## config.mk

```make
export PLATFORM = asap7
export DESIGN_NAME = fetch_unit
export DESIGN_NICKNAME = d
export VERILOG_FILES = /design/src/rtl/fetch_unit.sv
export SDC_FILE = /design/constraint.sdc
export NUM_CORES = 1
export LEC_CHECK = 0
export BUFFER_PORTS_ARGS = -buffer_cell BUFx2_ASAP7_75t_R
export CAP_MARGIN = 40
export CORE_AREA = 2 2 20.2 20.4
export CORNER = TC
export DETAILED_ROUTE_END_ITERATION = 10
export DIE_AREA = 0 0 22.2 22.4
export GPL_TIMING_DRIVEN = 0
export PLACE_DENSITY = 0.79
export SYNTH_ARGS = -nofsm -noshare
export SYNTH_HDL_FRONTEND = slang
export SYNTH_SLANG_ARGS = --single-unit
```

## constraint.sdc

```tcl
# times in ps, capacitances in fF
create_clock -name Clk -period 900 [get_ports Clk]
set_input_delay 90 -clock Clk [delete_from_list [all_inputs] [get_ports Clk]]
set_output_delay 90 -clock Clk [all_outputs]
set_load 5 [all_outputs]
```

## src/rtl/fetch_unit.sv

```systemverilog
// fetch_unit: instruction-fetch stage feeding the IF/ID register.
// Keeps the fetch PC, issues in-order requests to instruction memory,
// buffers returned words in a 2-entry queue and presents the head to IF/ID.
// Optional build macro FETCH_PERF_EN adds three 32-bit performance counters.
//
// Memory handshake: a request transfers in a cycle where imem_req and
// imem_gnt are both high (address and request held stable until then);
// responses carry no ready, arrive in request order with latency >= 1 and
// are accepted whenever imem_rvalid is high and a granted request is pending.
module fetch_unit #(
  parameter logic [31:0] RESET_PC  = 32'h0000_0000,
  parameter logic [31:0] NOP_INSTR = 32'h0000_0000
) (
  input  logic        Clk,
  input  logic        Rst_n,
  input  logic        Stall,
  input  logic        Redirect,
  input  logic [31:0] RedirectPC,
  output logic        imem_req,
  output logic [31:0] imem_addr,
  input  logic        imem_gnt,
  input  logic        imem_rvalid,
  input  logic [31:0] imem_rdata,
  output logic [31:0] PCplus4_IF,
  output logic [31:0] Instr_IF,
`ifdef FETCH_PERF_EN
  output logic [31:0] perf_fetched,
  output logic [31:0] perf_dropped,
  output logic [31:0] perf_bubbles,
`endif
  output logic        Valid_IF
);

  logic [31:0] fpc_q, fpc_d;
  logic [31:0] rpc_q, rpc_d;
  logic [31:0] q0_pc4_q, q0_pc4_d, q1_pc4_q, q1_pc4_d;
  logic [31:0] q0_ins_q, q0_ins_d, q1_ins_q, q1_ins_d;
  logic [1:0]  qcount_q, qcount_d;
  logic [1:0]  inflight_q, inflight_d;
  logic [1:0]  drop_q, drop_d;
  logic [31:0] last_pc4_q, last_pc4_d;

  logic        grant, resp, resp_drop, push, pop, discard;
  logic [2:0]  credit_used;
  logic [31:0] redirect_aligned;
  logic        redirect_pc_unused;

  // Misaligned redirect targets are forced onto a word boundary.
  assign redirect_aligned   = {RedirectPC[31:2], 2'b00};
  assign redirect_pc_unused = ^RedirectPC[1:0];

  // Credit rule: queued plus outstanding words never exceed the queue depth.
  assign credit_used = {1'b0, qcount_q} + {1'b0, inflight_q};
  assign imem_req    = Rst_n && !Redirect && (credit_used < 3'd2);
  assign imem_addr   = fpc_q;

  assign grant     = imem_req && imem_gnt;
  assign resp      = imem_rvalid && (inflight_q != 2'd0);
  assign resp_drop = resp && (drop_q != 2'd0);
  assign push      = resp && !resp_drop && !Redirect;
  assign discard   = resp && (resp_drop || Redirect);
  assign pop       = !Stall && !Redirect && (qcount_q != 2'd0);

  assign Valid_IF   = (qcount_q != 2'd0) && !Redirect;
  assign Instr_IF   = Valid_IF ? q0_ins_q : NOP_INSTR;
  assign PCplus4_IF = Valid_IF ? q0_pc4_q : last_pc4_q;

  // Next-state for PCs, credit counters and the 2-entry shift queue.
  always_comb begin
    fpc_d      = fpc_q;
    rpc_d      = rpc_q;
    q0_pc4_d   = q0_pc4_q;
    q0_ins_d   = q0_ins_q;
    q1_pc4_d   = q1_pc4_q;
    q1_ins_d   = q1_ins_q;
    qcount_d   = qcount_q;
    last_pc4_d = PCplus4_IF;
    inflight_d = inflight_q + {1'b0, grant} - {1'b0, resp};
    drop_d     = drop_q - {1'b0, resp_drop};

    if (grant) fpc_d = fpc_q + 32'd4;
    if (push)  rpc_d = rpc_q + 32'd4;

    if (Redirect) begin
      // Everything still outstanding after this cycle is wrong-path.
      fpc_d    = redirect_aligned;
      rpc_d    = redirect_aligned;
      qcount_d = 2'd0;
      drop_d   = inflight_d;
    end else begin
      case ({push, pop})
        2'b10: begin
          if (qcount_q == 2'd0) begin
            q0_pc4_d = rpc_q + 32'd4;
            q0_ins_d = imem_rdata;
          end else begin
            q1_pc4_d = rpc_q + 32'd4;
            q1_ins_d = imem_rdata;
          end
          qcount_d = qcount_q + 2'd1;
        end
        2'b01: begin
          q0_pc4_d = q1_pc4_q;
          q0_ins_d = q1_ins_q;
          qcount_d = qcount_q - 2'd1;
        end
        2'b11: begin
          if (qcount_q == 2'd1) begin
            q0_pc4_d = rpc_q + 32'd4;
            q0_ins_d = imem_rdata;
          end else begin
            q0_pc4_d = q1_pc4_q;
            q0_ins_d = q1_ins_q;
            q1_pc4_d = rpc_q + 32'd4;
            q1_ins_d = imem_rdata;
          end
        end
        default: ;
      endcase
    end
  end

  // State registers, cleared asynchronously by Rst_n.
  always_ff @(posedge Clk or negedge Rst_n) begin
    if (!Rst_n) begin
      fpc_q      <= RESET_PC;
      rpc_q      <= RESET_PC;
      q0_pc4_q   <= '0;
      q0_ins_q   <= '0;
      q1_pc4_q   <= '0;
      q1_ins_q   <= '0;
      qcount_q   <= '0;
      inflight_q <= '0;
      drop_q     <= '0;
      last_pc4_q <= '0;
    end else begin
      fpc_q      <= fpc_d;
      rpc_q      <= rpc_d;
      q0_pc4_q   <= q0_pc4_d;
      q0_ins_q   <= q0_ins_d;
      q1_pc4_q   <= q1_pc4_d;
      q1_ins_q   <= q1_ins_d;
      qcount_q   <= qcount_d;
      inflight_q <= inflight_d;
      drop_q     <= drop_d;
      last_pc4_q <= last_pc4_d;
    end
  end

`ifdef FETCH_PERF_EN
  logic [31:0] perf_fetched_q, perf_fetched_d;
  logic [31:0] perf_dropped_q, perf_dropped_d;
  logic [31:0] perf_bubbles_q, perf_bubbles_d;

  // Free-running wrap-around event counters.
  always_comb begin
    perf_fetched_d = perf_fetched_q + {31'd0, push};
    perf_dropped_d = perf_dropped_q + {31'd0, discard};
    perf_bubbles_d = perf_bubbles_q + {31'd0, (!Stall && !Valid_IF)};
  end

  // Counter registers.
  always_ff @(posedge Clk or negedge Rst_n) begin
    if (!Rst_n) begin
      perf_fetched_q <= '0;
      perf_dropped_q <= '0;
      perf_bubbles_q <= '0;
    end else begin
      perf_fetched_q <= perf_fetched_d;
      perf_dropped_q <= perf_dropped_d;
      perf_bubbles_q <= perf_bubbles_d;
    end
  end

  assign perf_fetched = perf_fetched_q;
  assign perf_dropped = perf_dropped_q;
  assign perf_bubbles = perf_bubbles_q;
`else
  logic discard_unused;
  assign discard_unused = discard;
`endif

endmodule

```

==> impl_metrics.yaml, run 1 <==
status:
  status: "complete, no violations"
finish:
  final_antenna_diode_count: 0
  fraction_of_final_layout_cells_with_drive_strength_greater_than_1_pct: 34.88
  syn_to_final_growth_pct: 19.01
  finalNetCount: 1653
  layout.cells.non_filler: 1734
cts:
  path_clk_slew_ps: 16
  clock_tree_from_tritoncts: "done"
  cts.hold.buffers_added: 0
  ctsRootBufferMaster: "BUFx4_ASAP7_75t_R"
  clock_tree.htree_level_count: 1
  ctsLongestPathBuffers: 3
  cts_inserted_buffers: 26
  post-cts-setup-buffers: 0
  cts.sink_count: 222
  insertion_delay_ps: 100
  cts-resized-gates: 0
place:
  buffer_ports.inserted: 163
  dp_cells: 1689
  hpwlAfterDp_mm: 3.234
  place.gp.congestion: 0.5762
  pre_cts_ws_ps: 448.6
timing:
  final-hold-violation-count: 0
  totalNegativeSetupSlack_ps: 0
  fmax_mhz: 2033
  period_minus_slack_ps: 491.8
  drv_slew: 0
  post-route-worst-setup-slack_ps: 408.2
  setup-violations-final: 0
  rsz0062_at_grt: "false"
  max-slew-margin-rel_pct: 52.29
  tightest_slew_ps: 152.7
  finalClockSkew_ps: 7.982
  period_share_pct: 54.64
die:
  placement_rows: 67
  placeableCoreArea_um2: 328.2
  initial_cell_density_of_the_core_pct: 54.31
  fp.dieH_um: 22.40
  die-area_um2: 497.3
  pin_count: 168
  die_w_um: 22.20
route:
  routedWlPerCell_um: 2.411
  first_pass_iters: 4
  via_total_after_detailed_routing: 12790
  first_iter_violations: 331
  routed_via_density: 7.375
  totalWireLength_mm: 4.180
  final_antenna_net_count: 0
  post-route-drc-count: 0
global_routing:
  grt_start_max_net_pins: 81
  vias_in_the_first_global_route: 11560
  grt_first_pass_wirelength_mm: 6.374
  grt_usage_pct: 9.867
  globalRouteOverflowTotal: 0
power:
  power.density_cell_area_nw_per_um2: 5636
  irDropWorstVdd_uv: 1854
  total_leakage_power_uw: 0.1477
critical_path:
  timing_worst_setup_path_type: "flip-flop to output pin"
  sort_of_element_at_the_end_of_the_critical_path: "output pin"
  timing.critical_path.required_ps: 810
  setup.worst_path.start_class: "flip-flop"
  register_to_register_setup_slack_ps: 541
  critical_path_peak_fanout: 10
  arrival_ps: 402
logic_synthesis:
  synth_cell_type_count: 43
  mappedNetlistArea_um2: 178.3
  synthesis.instances: 1167
  postSynth.topFlopCell: "DFFASRHQNx1_ASAP7_75t_R"
  seq_area_frac_synth_pct: 47.21
  synth_warnings: 1
  ys_async_sr_fraction_pct: 100.0
  ys_seq_elements: 222
  syn_avg_cell_area_um2: 0.1528
hold_path:
  hp-class: "input pin to asynchronous set/reset pin"
run:
  max_cap_violations: 0
[metal layers]
layer / global-route usage (%) / wire length, um / vias to the layer above
M1: - / - / 4608
M2: 22.67 / 1409 / 7060
M3: 20.23 / 2047 / 1008
M4: 3.653 / 629 / 112
M5: 1.592 / 94 / 0
M6: 0 / 0 / 0
M7: 0 / 0 / -
[Yosys cell counts (10+ instances only)]
master / number / area [um^2]
DFFASRHQNx1_ASAP7_75t_R: 222 / 84.16
NOR2x1_ASAP7_75t_R: 138 / 12.07
AND2x2_ASAP7_75t_R: 100 / 8.748
AO21x1_ASAP7_75t_R: 93 / 8.136
BUFx2_ASAP7_75t_R: 74 / 5.395
NAND2x1_ASAP7_75t_R: 73 / 6.386
INVx1_ASAP7_75t_R: 68 / 2.974
OA21x2_ASAP7_75t_R: 54 / 5.511
OR3x1_ASAP7_75t_R: 42 / 3.674
OA31x2_ASAP7_75t_R: 37 / 8.092
AOI21x1_ASAP7_75t_R: 33 / 3.849
AND3x1_ASAP7_75t_R: 21 / 1.837
OR4x1_ASAP7_75t_R: 21 / 2.143
OR2x2_ASAP7_75t_R: 18 / 1.575
AO22x1_ASAP7_75t_R: 16 / 2.100
OAI21x1_ASAP7_75t_R: 16 / 1.866
XNOR2x2_ASAP7_75t_R: 15 / 2.406
AOI22x1_ASAP7_75t_R: 13 / 1.895
AND4x1_ASAP7_75t_R: 12 / 1.225
OA211x2_ASAP7_75t_R: 11 / 1.283
AO32x1_ASAP7_75t_R: 10 / 1.166
[stage by stage]
| step | hold slack [ps] | utilization [%] | power (uW) | cell area [um^2] |
|---|---|---|---|---|
| floorplan | 56.01 | - | 857.7 | 188.0 |
| global placement | 56.62 | 62.08 | 946.2 | 203.8 |
| detailed placement | 56.49 | 62.50 | 952.9 | 205.2 |
| CTS | 0.2211 | 64.64 | 1196 | 212.2 |
| global route | 0.7242 | 64.64 | 1231 | 212.2 |
| finish | 1.024 | 64.64 | 1196 | 212.2 |
[cells by family (layout without fill, tap and decap cells)]
group / after synthesis / count (layout) / share of synthesized area, %
and+or+nand+nor: 448 / 448 / 22.84
AOI/OAI and AO/OA: 319 / 319 / 22.40
DFF: 222 / 222 / 47.21
buffers and inverters: 153 / 364 / 5.431
xor gates and xnor gates: 23 / 23 / 2.069
other: 2 / 224 / 0.04907
[power breakdown]
| part | total [uW] | switching [uW] | internal (uW) |
|---|---|---|---|
| sequential | 499 | 78.7 | 421 |
| clock | 248 | 103 | 145 |
| combinational | 448 | 237 | 212 |
[state kept, by name, summed over array words and instances, names as in the netlist]
name and cells:
q0_ins_q 32, q1_ins_q 32, drop_q 2, last_pc4_q 32
inflight_q 2, q0_pc4_q 30, imem_addr 30, rpc_q 30
q1_pc4_q 30, qcount_q 2
[placed cells by master, fill, tap and decap left out, types with 3 or more instances in the layout]
master                     n
NAND2x1_ASAP7_75t_R       73
AND3x1_ASAP7_75t_R        21
NAND3x1_ASAP7_75t_R        3
OA31x2_ASAP7_75t_R        37
AND2x2_ASAP7_75t_R       100
AO22x1_ASAP7_75t_R        16
OR3x1_ASAP7_75t_R         42
DFFASRHQNx1_ASAP7_75t_R  222
AO31x2_ASAP7_75t_R         5
OAI21x1_ASAP7_75t_R       16
AND4x1_ASAP7_75t_R        12
INVx1_ASAP7_75t_R         68
AO21x1_ASAP7_75t_R        93
TIEHIx1_ASAP7_75t_R      222
XNOR2x2_ASAP7_75t_R       15
OA211x2_ASAP7_75t_R       11
OR2x2_ASAP7_75t_R         18
AOI22x1_ASAP7_75t_R       13
NOR2x1_ASAP7_75t_R       138
XOR2x2_ASAP7_75t_R         8
BUFx6f_ASAP7_75t_R         7
BUFx2_ASAP7_75t_R        243
AO222x2_ASAP7_75t_R        4
AOI211x1_ASAP7_75t_R       4
OR4x1_ASAP7_75t_R         21
OR5x1_ASAP7_75t_R          6
AOI21x1_ASAP7_75t_R       33
NOR3x1_ASAP7_75t_R         6
AND5x1_ASAP7_75t_R         3
AO32x1_ASAP7_75t_R        10
AO221x1_ASAP7_75t_R        8
OAI22x1_ASAP7_75t_R        9
BUFx3_ASAP7_75t_R          5
BUFx8_ASAP7_75t_R         33
BUFx4_ASAP7_75t_R          3
BUFx24_ASAP7_75t_R         3
OA21x2_ASAP7_75t_R        54
[layout make-up]
type / instances / area (um^2)
fillers: 1620 / 116.1
inverters: 68 / 2.974
plain buffers: 85 / 6.707
tie cells: 224 / 9.798
multi-input cells: 790 / 84.35
repair buffers: 166 / 13.27
well taps: 134 / 3.907
flip-flops and latches: 222 / 84.16
clock buffers: 45 / 6.998
[critical path, cell delays in order (launching register included)]
cell and delay [ps]:
DFFASRHQNx1_ASAP7_75t_R 83, AO21x1_ASAP7_75t_R 48, INVx1_ASAP7_75t_R 19, BUFx2_ASAP7_75t_R 42, BUFx2_ASAP7_75t_R 52, AOI21x1_ASAP7_75t_R 20
BUFx2_ASAP7_75t_R 32
[path summary, 6_finish.rpt]
kind	startpoint	to	cells after the start
max in group asynchronous	Rst_n	imem_addr[26]	3
max	qcount_q[1]	PCplus4_IF[9]	6
min reg2reg	last_pc4_q[1]	last_pc4_q[1]	1
min in group Clk	RedirectPC[7]	rpc_q[7]	2
min	Rst_n	q0_ins_q[10]	2
max reg2reg	inflight_q[1]	q1_pc4_q[30]	7
No activity file was read; power rests on OpenSTA's default activity.
==> run 2, diff against run 1 <==
--- a/config.mk
+++ b/config.mk
@@ -7,10 +7,10 @@
 export LEC_CHECK = 0
 export BUFFER_PORTS_ARGS = -buffer_cell BUFx2_ASAP7_75t_R
 export CAP_MARGIN = 40
-export CORE_AREA = 2 2 20.2 20.4
+export CORE_AREA = 2 2 20.5 20.7
 export CORNER = TC
 export DETAILED_ROUTE_END_ITERATION = 10
-export DIE_AREA = 0 0 22.2 22.4
+export DIE_AREA = 0 0 22.5 22.7
 export GPL_TIMING_DRIVEN = 0
 export PLACE_DENSITY = 0.79
 export SYNTH_ARGS = -nofsm -noshare
==> constraint.sdc (replaced) <==
# times in ps, capacitances in fF
create_clock -name Clk -period 430 [get_ports Clk]
set_input_delay 43 -clock Clk [delete_from_list [all_inputs] [get_ports Clk]]
set_output_delay 43 -clock Clk [all_outputs]
set_load 5 [all_outputs]
==> run 2 against run 1 <==
Compared with the run above: setup slack got worse by 400 ps; final cell count increased by 11%; sequential share of layout area decreased by 2.5 points; flip-flop and latch count unchanged; via count increased by 8.1%; count of clock-buffer cells in the layout increased by 5; non-clock buffer count increased by 177; die area increased by 2.7%.
==> impl_metrics.yaml, run 2 (synthesized netlist as in run 1, its figures left out) <==
route:
  final_antenna_net_count: 0
  routed_via_density: 7.201
  first_pass_iters: 4
  via_total_after_detailed_routing: 13820
  routedWlPerCell_um: 2.311
  first_iter_violations: 335
  post-route-drc-count: 0
  totalWireLength_mm: 4.435
cts:
  cts.sink_count: 222
  ctsLongestPathBuffers: 3
  clock_tree_from_tritoncts: "done"
  cts_inserted_buffers: 28
  ctsRootBufferMaster: "BUFx4_ASAP7_75t_R"
  clock_tree.htree_level_count: 1
  insertion_delay_ps: 101
  cts-resized-gates: 0
  path_clk_slew_ps: 16
status:
  status: "complete, no violations"
die:
  die-area_um2: 510.8
  placeableCoreArea_um2: 338.1
  placement_rows: 68
  pin_count: 168
  fp.dieH_um: 22.70
  die_w_um: 22.50
  initial_cell_density_of_the_core_pct: 52.73
timing:
  max-slew-margin-rel_pct: 49.46
  final-hold-violation-count: 0
  period_minus_slack_ps: 423.5
  fmax_mhz: 2361
  whs_ps: 5.079
  rsz0062_at_grt: "false"
  drv_slew: 0
  tightest_slew_ps: 161.7
  finalClockSkew_ps: 6.494
  period_share_pct: 98.49
  setup-violations-final: 0
global_routing:
  vias_in_the_first_global_route: 12520
  grt_usage_pct: 10.03
  grt_start_max_net_pins: 76
  grt_first_pass_wirelength_mm: 6.719
  globalRouteOverflowTotal: 0
critical_path:
  timing_worst_setup_path_type: "input pin to flip-flop"
  timing.critical_path.required_ps: 520
  arrival_ps: 513
  critical_path.max_stage_delay_ps: 78
  cp_cell_sequence: "BUFx2 > BUFx2 > BUFx2 > BUFx2 > BUFx2 > BUFx6f > BUFx24 > OA211x2 > AND4x1 > BUFx2 > BUFx2 > BUFx2 > AO21x1 > AO21x1"
  path_common_cell: "BUFx2_ASAP7_75t_R"
  cell_at_the_slowest_stage_of_the_critical_path: "OA211x2_ASAP7_75t_R"
  sort_of_element_at_the_end_of_the_critical_path: "flip-flop"
  critical_path_peak_fanout: 75
  setup.worst_path.start_class: "input pin"
finish:
  finalNetCount: 1832
  reg_top3: "last_pc4_q (32), q0_ins_q (32), q1_ins_q (32)"
  final_antenna_diode_count: 0
  layout_common_cells: "419 x BUFx2_ASAP7_75t_R, 222 x DFFASRHQNx1_ASAP7_75t_R, 222 x TIEHIx1_ASAP7_75t_R, 138 x NOR2x1_ASAP7_75t_R, 100 x AND2x2_ASAP7_75t_R"
  final_design_instance_area_without_fill_um2: 226.3
  multi_input_comb_area_um2: 84.35
  final-seq-area_um2: 84.16
  fraction_of_final_layout_cells_with_drive_strength_greater_than_1_pct: 41.56
  syn_to_final_growth_pct: 26.94
  number_of_filler_instances_in_the_final_layout: 1581
  layout_commonest_cell: "BUFx2_ASAP7_75t_R"
power:
  total_leakage_power_uw: 0.1627
  power.density_cell_area_nw_per_um2: 11600
  irDropWorstVdd_uv: 3828
place:
  hpwlAfterDp_mm: 3.255
  placedInstanceArea_um2: 205.2
  buffer_ports.inserted: 163
  place.gp.congestion: 0.5744
run:
  max_cap_violations: 0
hold_path:
  hp-class: "input pin to flip-flop"
==> run 2: metrics by stage <==
stage / TNS, ps / utilization [%] / power, uW / std cells / worst slack [ps]
floorplan: 0 / - / 1795 / 1389 / 108.5
global placement: -13102 / 60.29 / 1980 / 1688 / -369.7
detailed placement: 0 / 60.70 / 1995 / 1691 / 47.70
CTS: 0 / 66.83 / 2622 / 1914 / 18.74
global route: 0 / 66.94 / 2700 / 1919 / 6.723
finish: 0 / 66.94 / 2624 / 1919 / 6.475
==> run 2: layout make-up <==
cell class                 instances  share of cell area, %
tie                              224                  4.330
clock buffer                      50                  3.563
clock inverter                     1                0.03866
inverter                          68                  1.314
multi-input combinational        790                  37.27
buffer                            84                  2.932
sequential                       222                  37.19
tap                              136                  1.752
timing repair buffer             344                  11.61
==> run 2: path summary, 6_finish.rpt <==
kind	cells after the start	end	slack [ps]	from
min in group asynchronous	6	q0_ins_q[9]	16	Rst_n
max in group asynchronous	8	imem_addr[17]	254	Rst_n
worst min-delay path	4	imem_addr[31]	5	RedirectPC[31]
worst max register to register	8	q1_ins_q[26]	71	inflight_q[1]
worst min register to register	1	last_pc4_q[9]	56	q0_pc4_q[9]
worst max-delay path	14	imem_addr[7]	6	Rst_n
==> run 2: layer usage <==
layer | routed length [um] | part of all wire, % | track usage, %
M7 | 0 | 0 | 0
M6 | 0 | 0 | 0
M5 | 105 | 2.4 | 1.416
M4 | 602 | 14 | 2.639
M3 | 2223 | 50 | 21.42
M2 | 1504 | 34 | 23.13
==> run 2: timing repair <==
| item | in CTS | in global routing |
|---|---|---|
| pin swaps | 0 | 1 |
| endpoints found under the hold margin | 287 | 25 |
| cloned | 0 | 0 |
| hold buffers | 171 | 6 |
| setup buffers | 2 | 0 |
| endpoints found under the setup margin | 14 | 14 |
==> run 2: report_power, final <==
group	total (uW)	internal, uW	switching, uW
Clock	581	356	226
Sequential	1050	880	167
Combinational	996	484	512
==> run 2: critical path: cells and delay by family <==
kind	cells	cell delay [ps]
AOI/OAI and AO/OA	3	128
buffers and inverters	10	264
and+or+nand+nor	1	22
==> run 3, diff against run 2 <==
--- a/config.mk
+++ b/config.mk
@@ -7,12 +7,13 @@
 export LEC_CHECK = 0
 export BUFFER_PORTS_ARGS = -buffer_cell BUFx2_ASAP7_75t_R
 export CAP_MARGIN = 40
-export CORE_AREA = 2 2 20.5 20.7
+export CORE_AREA = 2 2 20.2 20.4
 export CORNER = TC
 export DETAILED_ROUTE_END_ITERATION = 10
-export DIE_AREA = 0 0 22.5 22.7
+export DIE_AREA = 0 0 22.2 22.4
 export GPL_TIMING_DRIVEN = 0
 export PLACE_DENSITY = 0.79
+export RECOVER_POWER = 25
 export SYNTH_ARGS = -nofsm -noshare
 export SYNTH_HDL_FRONTEND = slang
 export SYNTH_SLANG_ARGS = --single-unit
==> constraint.sdc (replaced) <==
# times in ps, capacitances in fF
create_clock -name Clk -period 450 [get_ports Clk]
set_input_delay 45 -clock Clk [delete_from_list [all_inputs] [get_ports Clk]]
set_output_delay 45 -clock Clk [all_outputs]
set_load 5 [all_outputs]
==> run 3 against run 2 <==
Compared with the run above: the flow now finishes with violations (max-slew violations); core utilization up 1.0 points; setup slack better by 5.5 ps; final cell count down 1.6%; clock power down 15%; hold slack worse by 2.2 ps; critical endpoint is now PCplus4_IF[20]; register-to-register slack better by 19 ps; combinational power down 6.4%; sequential share of layout area up 0.54 points; largest cell class unchanged.
==> impl_metrics.yaml, run 3 (synthesized netlist as in run 1, its figures left out) <==
route:
  totalWireLength_mm: 4.420
  post-route-drc-count: 0
  first_pass_iters: 4
  final_antenna_net_count: 0
  routed_via_density: 7.190
  via_total_after_detailed_routing: 13580
  first_iter_violations: 360
  routedWlPerCell_um: 2.340
timing:
  finalClockSkew_ps: 8.454
  fmax_mhz: 2283
  period_minus_slack_ps: 438.0
  max-slew-margin-rel_pct: -3.656
  tightest_slew_ps: 331.7
  final-hold-violation-count: 0
  period_share_pct: 97.34
  whs_ps: 2.851
  drv_slew: 51
  setup-violations-final: 0
  post-route-worst-setup-slack_ps: 11.99
finish:
  number_of_filler_instances_in_the_final_layout: 1509
  reg_top3: "last_pc4_q (32), q0_ins_q (32), q1_ins_q (32)"
  finalNetCount: 1808
  fraction_of_final_layout_cells_with_drive_strength_greater_than_1_pct: 40.63
  layout_commonest_cell: "BUFx2_ASAP7_75t_R"
  layout_common_cells: "399 x BUFx2_ASAP7_75t_R, 222 x DFFASRHQNx1_ASAP7_75t_R, 222 x TIEHIx1_ASAP7_75t_R, 138 x NOR2x1_ASAP7_75t_R, 100 x AND2x2_ASAP7_75t_R"
  multi_input_comb_area_um2: 84.35
  final-seq-area_um2: 84.16
  syn_to_final_growth_pct: 25.11
  final_antenna_diode_count: 0
die:
  initial_cell_density_of_the_core_pct: 54.31
  die_w_um: 22.20
  fp.dieH_um: 22.40
  pin_count: 168
  placeableCoreArea_um2: 328.2
  placement_rows: 67
  die-area_um2: 497.3
cts:
  cts_inserted_buffers: 26
  path_clk_slew_ps: 16
  clock_tree.htree_level_count: 1
  insertion_delay_ps: 101
  cts-resized-gates: 0
  ctsLongestPathBuffers: 3
  clock_tree_from_tritoncts: "done"
  cts.sink_count: 222
  ctsRootBufferMaster: "BUFx4_ASAP7_75t_R"
critical_path:
  timing.critical_path.required_ps: 405
  arrival_ps: 393
  path_common_cell: "BUFx2_ASAP7_75t_R"
  critical_path.max_stage_delay_ps: 81
  sort_of_element_at_the_end_of_the_critical_path: "output pin"
  cp_cell_sequence: "AO21x1 > BUFx2 > BUFx2 > NAND2x1 > OA21x2 > BUFx2"
  critical_path_peak_fanout: 10
  setup.worst_path.start_class: "flip-flop"
  critical_path.top_delay_family: "buffers and inverters"
  crit_buf_inv: 3
  cell_at_the_slowest_stage_of_the_critical_path: "DFFASRHQNx1_ASAP7_75t_R"
  timing_worst_setup_path_type: "flip-flop to output pin"
power:
  power.density_cell_area_nw_per_um2: 10890
  irDropWorstVdd_uv: 3737
  total_leakage_power_uw: 0.1580
  design_power_total_uw: 2428
status:
  status: "finished, violations left"
  violations: "max-slew violations"
place:
  buffer_ports.inserted: 163
  pre_cts_ws_ps: 43.64
  place.gp.congestion: 0.5762
  hpwlAfterDp_mm: 3.234
global_routing:
  grt_first_pass_wirelength_mm: 6.702
  globalRouteOverflowTotal: 0
  grt_start_max_net_pins: 81
  grt_usage_pct: 10.30
  vias_in_the_first_global_route: 12240
hold_path:
  hp-class: "input pin to flip-flop"
run:
  max_cap_violations: 0
-- run 3: cell count changes in the layout (fill, tap and decap cells not counted) --
cell / change
BUFx6f_ASAP7_75t_R: -1
BUFx10_ASAP7_75t_R: -1
BUFx2_ASAP7_75t_R: -20
BUFx3_ASAP7_75t_R: -1
BUFx24_ASAP7_75t_R: -2
INVx4_ASAP7_75t_R: -1
BUFx8_ASAP7_75t_R: -2
-- run 3: routing by layer --
layer  GRT usage (%)  wire length, um  part of all wire [%]
M6                 0                0                     0
M3             21.91             2233                    51
M2             23.70             1466                    33
M7                 0                0                     0
M5             1.322               88                   2.0
M4             3.071              631                    14
-- run 3: final timing paths --
kind / slack [ps] / depth (start not counted) / startpoint / endpoint
worst max-delay path: 12 / 6 / qcount_q[1] / PCplus4_IF[20]
max in group asynchronous: 268 / 6 / Rst_n / q0_ins_q[7]
min in group asynchronous: 11 / 5 / Rst_n / q0_ins_q[10]
worst max register to register: 91 / 7 / inflight_q[1] / q1_pc4_q[30]
worst min-delay path: 3 / 3 / imem_gnt / inflight_q[0]
worst min register to register: 57 / 1 / last_pc4_q[1] / last_pc4_q[1]
-- run 3: what timing repair did --
| action | CTS | global route |
|---|---|---|
| endpoints found under the setup margin | 0 | 14 |
| hold buffers | 128 | 27 |
| hold endpoints to repair | 264 | 29 |
| setup buffers | 0 | 1 |
-- run 3: worst register-to-register path, stage delays in order (launching register included) --
cell and delay [ps]:
DFFASRHQNx1_ASAP7_75t_R 79, AND2x2_ASAP7_75t_R 37, OR3x1_ASAP7_75t_R 30, BUFx2_ASAP7_75t_R 33, NOR2x1_ASAP7_75t_R 47, BUFx2_ASAP7_75t_R 58, OA21x2_ASAP7_75t_R 31, AO22x1_ASAP7_75t_R 21
-- run 3: cell type report --
cell class                      instances  area share [%]
Tap cell                              134           1.752
Buffer                                 84           2.974
Multi-Input combinational cell        790           37.82
Clock buffer                           45           3.138
Inverter                               68           1.334
Tie cell                              224           4.393
Sequential cell                       222           37.73
Timing Repair Buffer                  322           10.86
-- run 3: per-stage QoR --
stage	cells	cell area, um^2	setup TNS [ps]	util, %
finish	1889	223.0	0	67.95
global route	1889	223.0	-1.178	67.95
CTS	1862	221.5	0	67.48
detailed placement	1689	205.2	0	62.50
global placement	1686	203.8	-11255	62.08
floorplan	1389	188.0	0	-
-- run 3: where the power goes --
part           total (uW)  internal (uW)  switching [uW]
Sequential           1000            841             158
Clock                 496            291             206
Combinational         932            446             486
Total                2430           1580             850
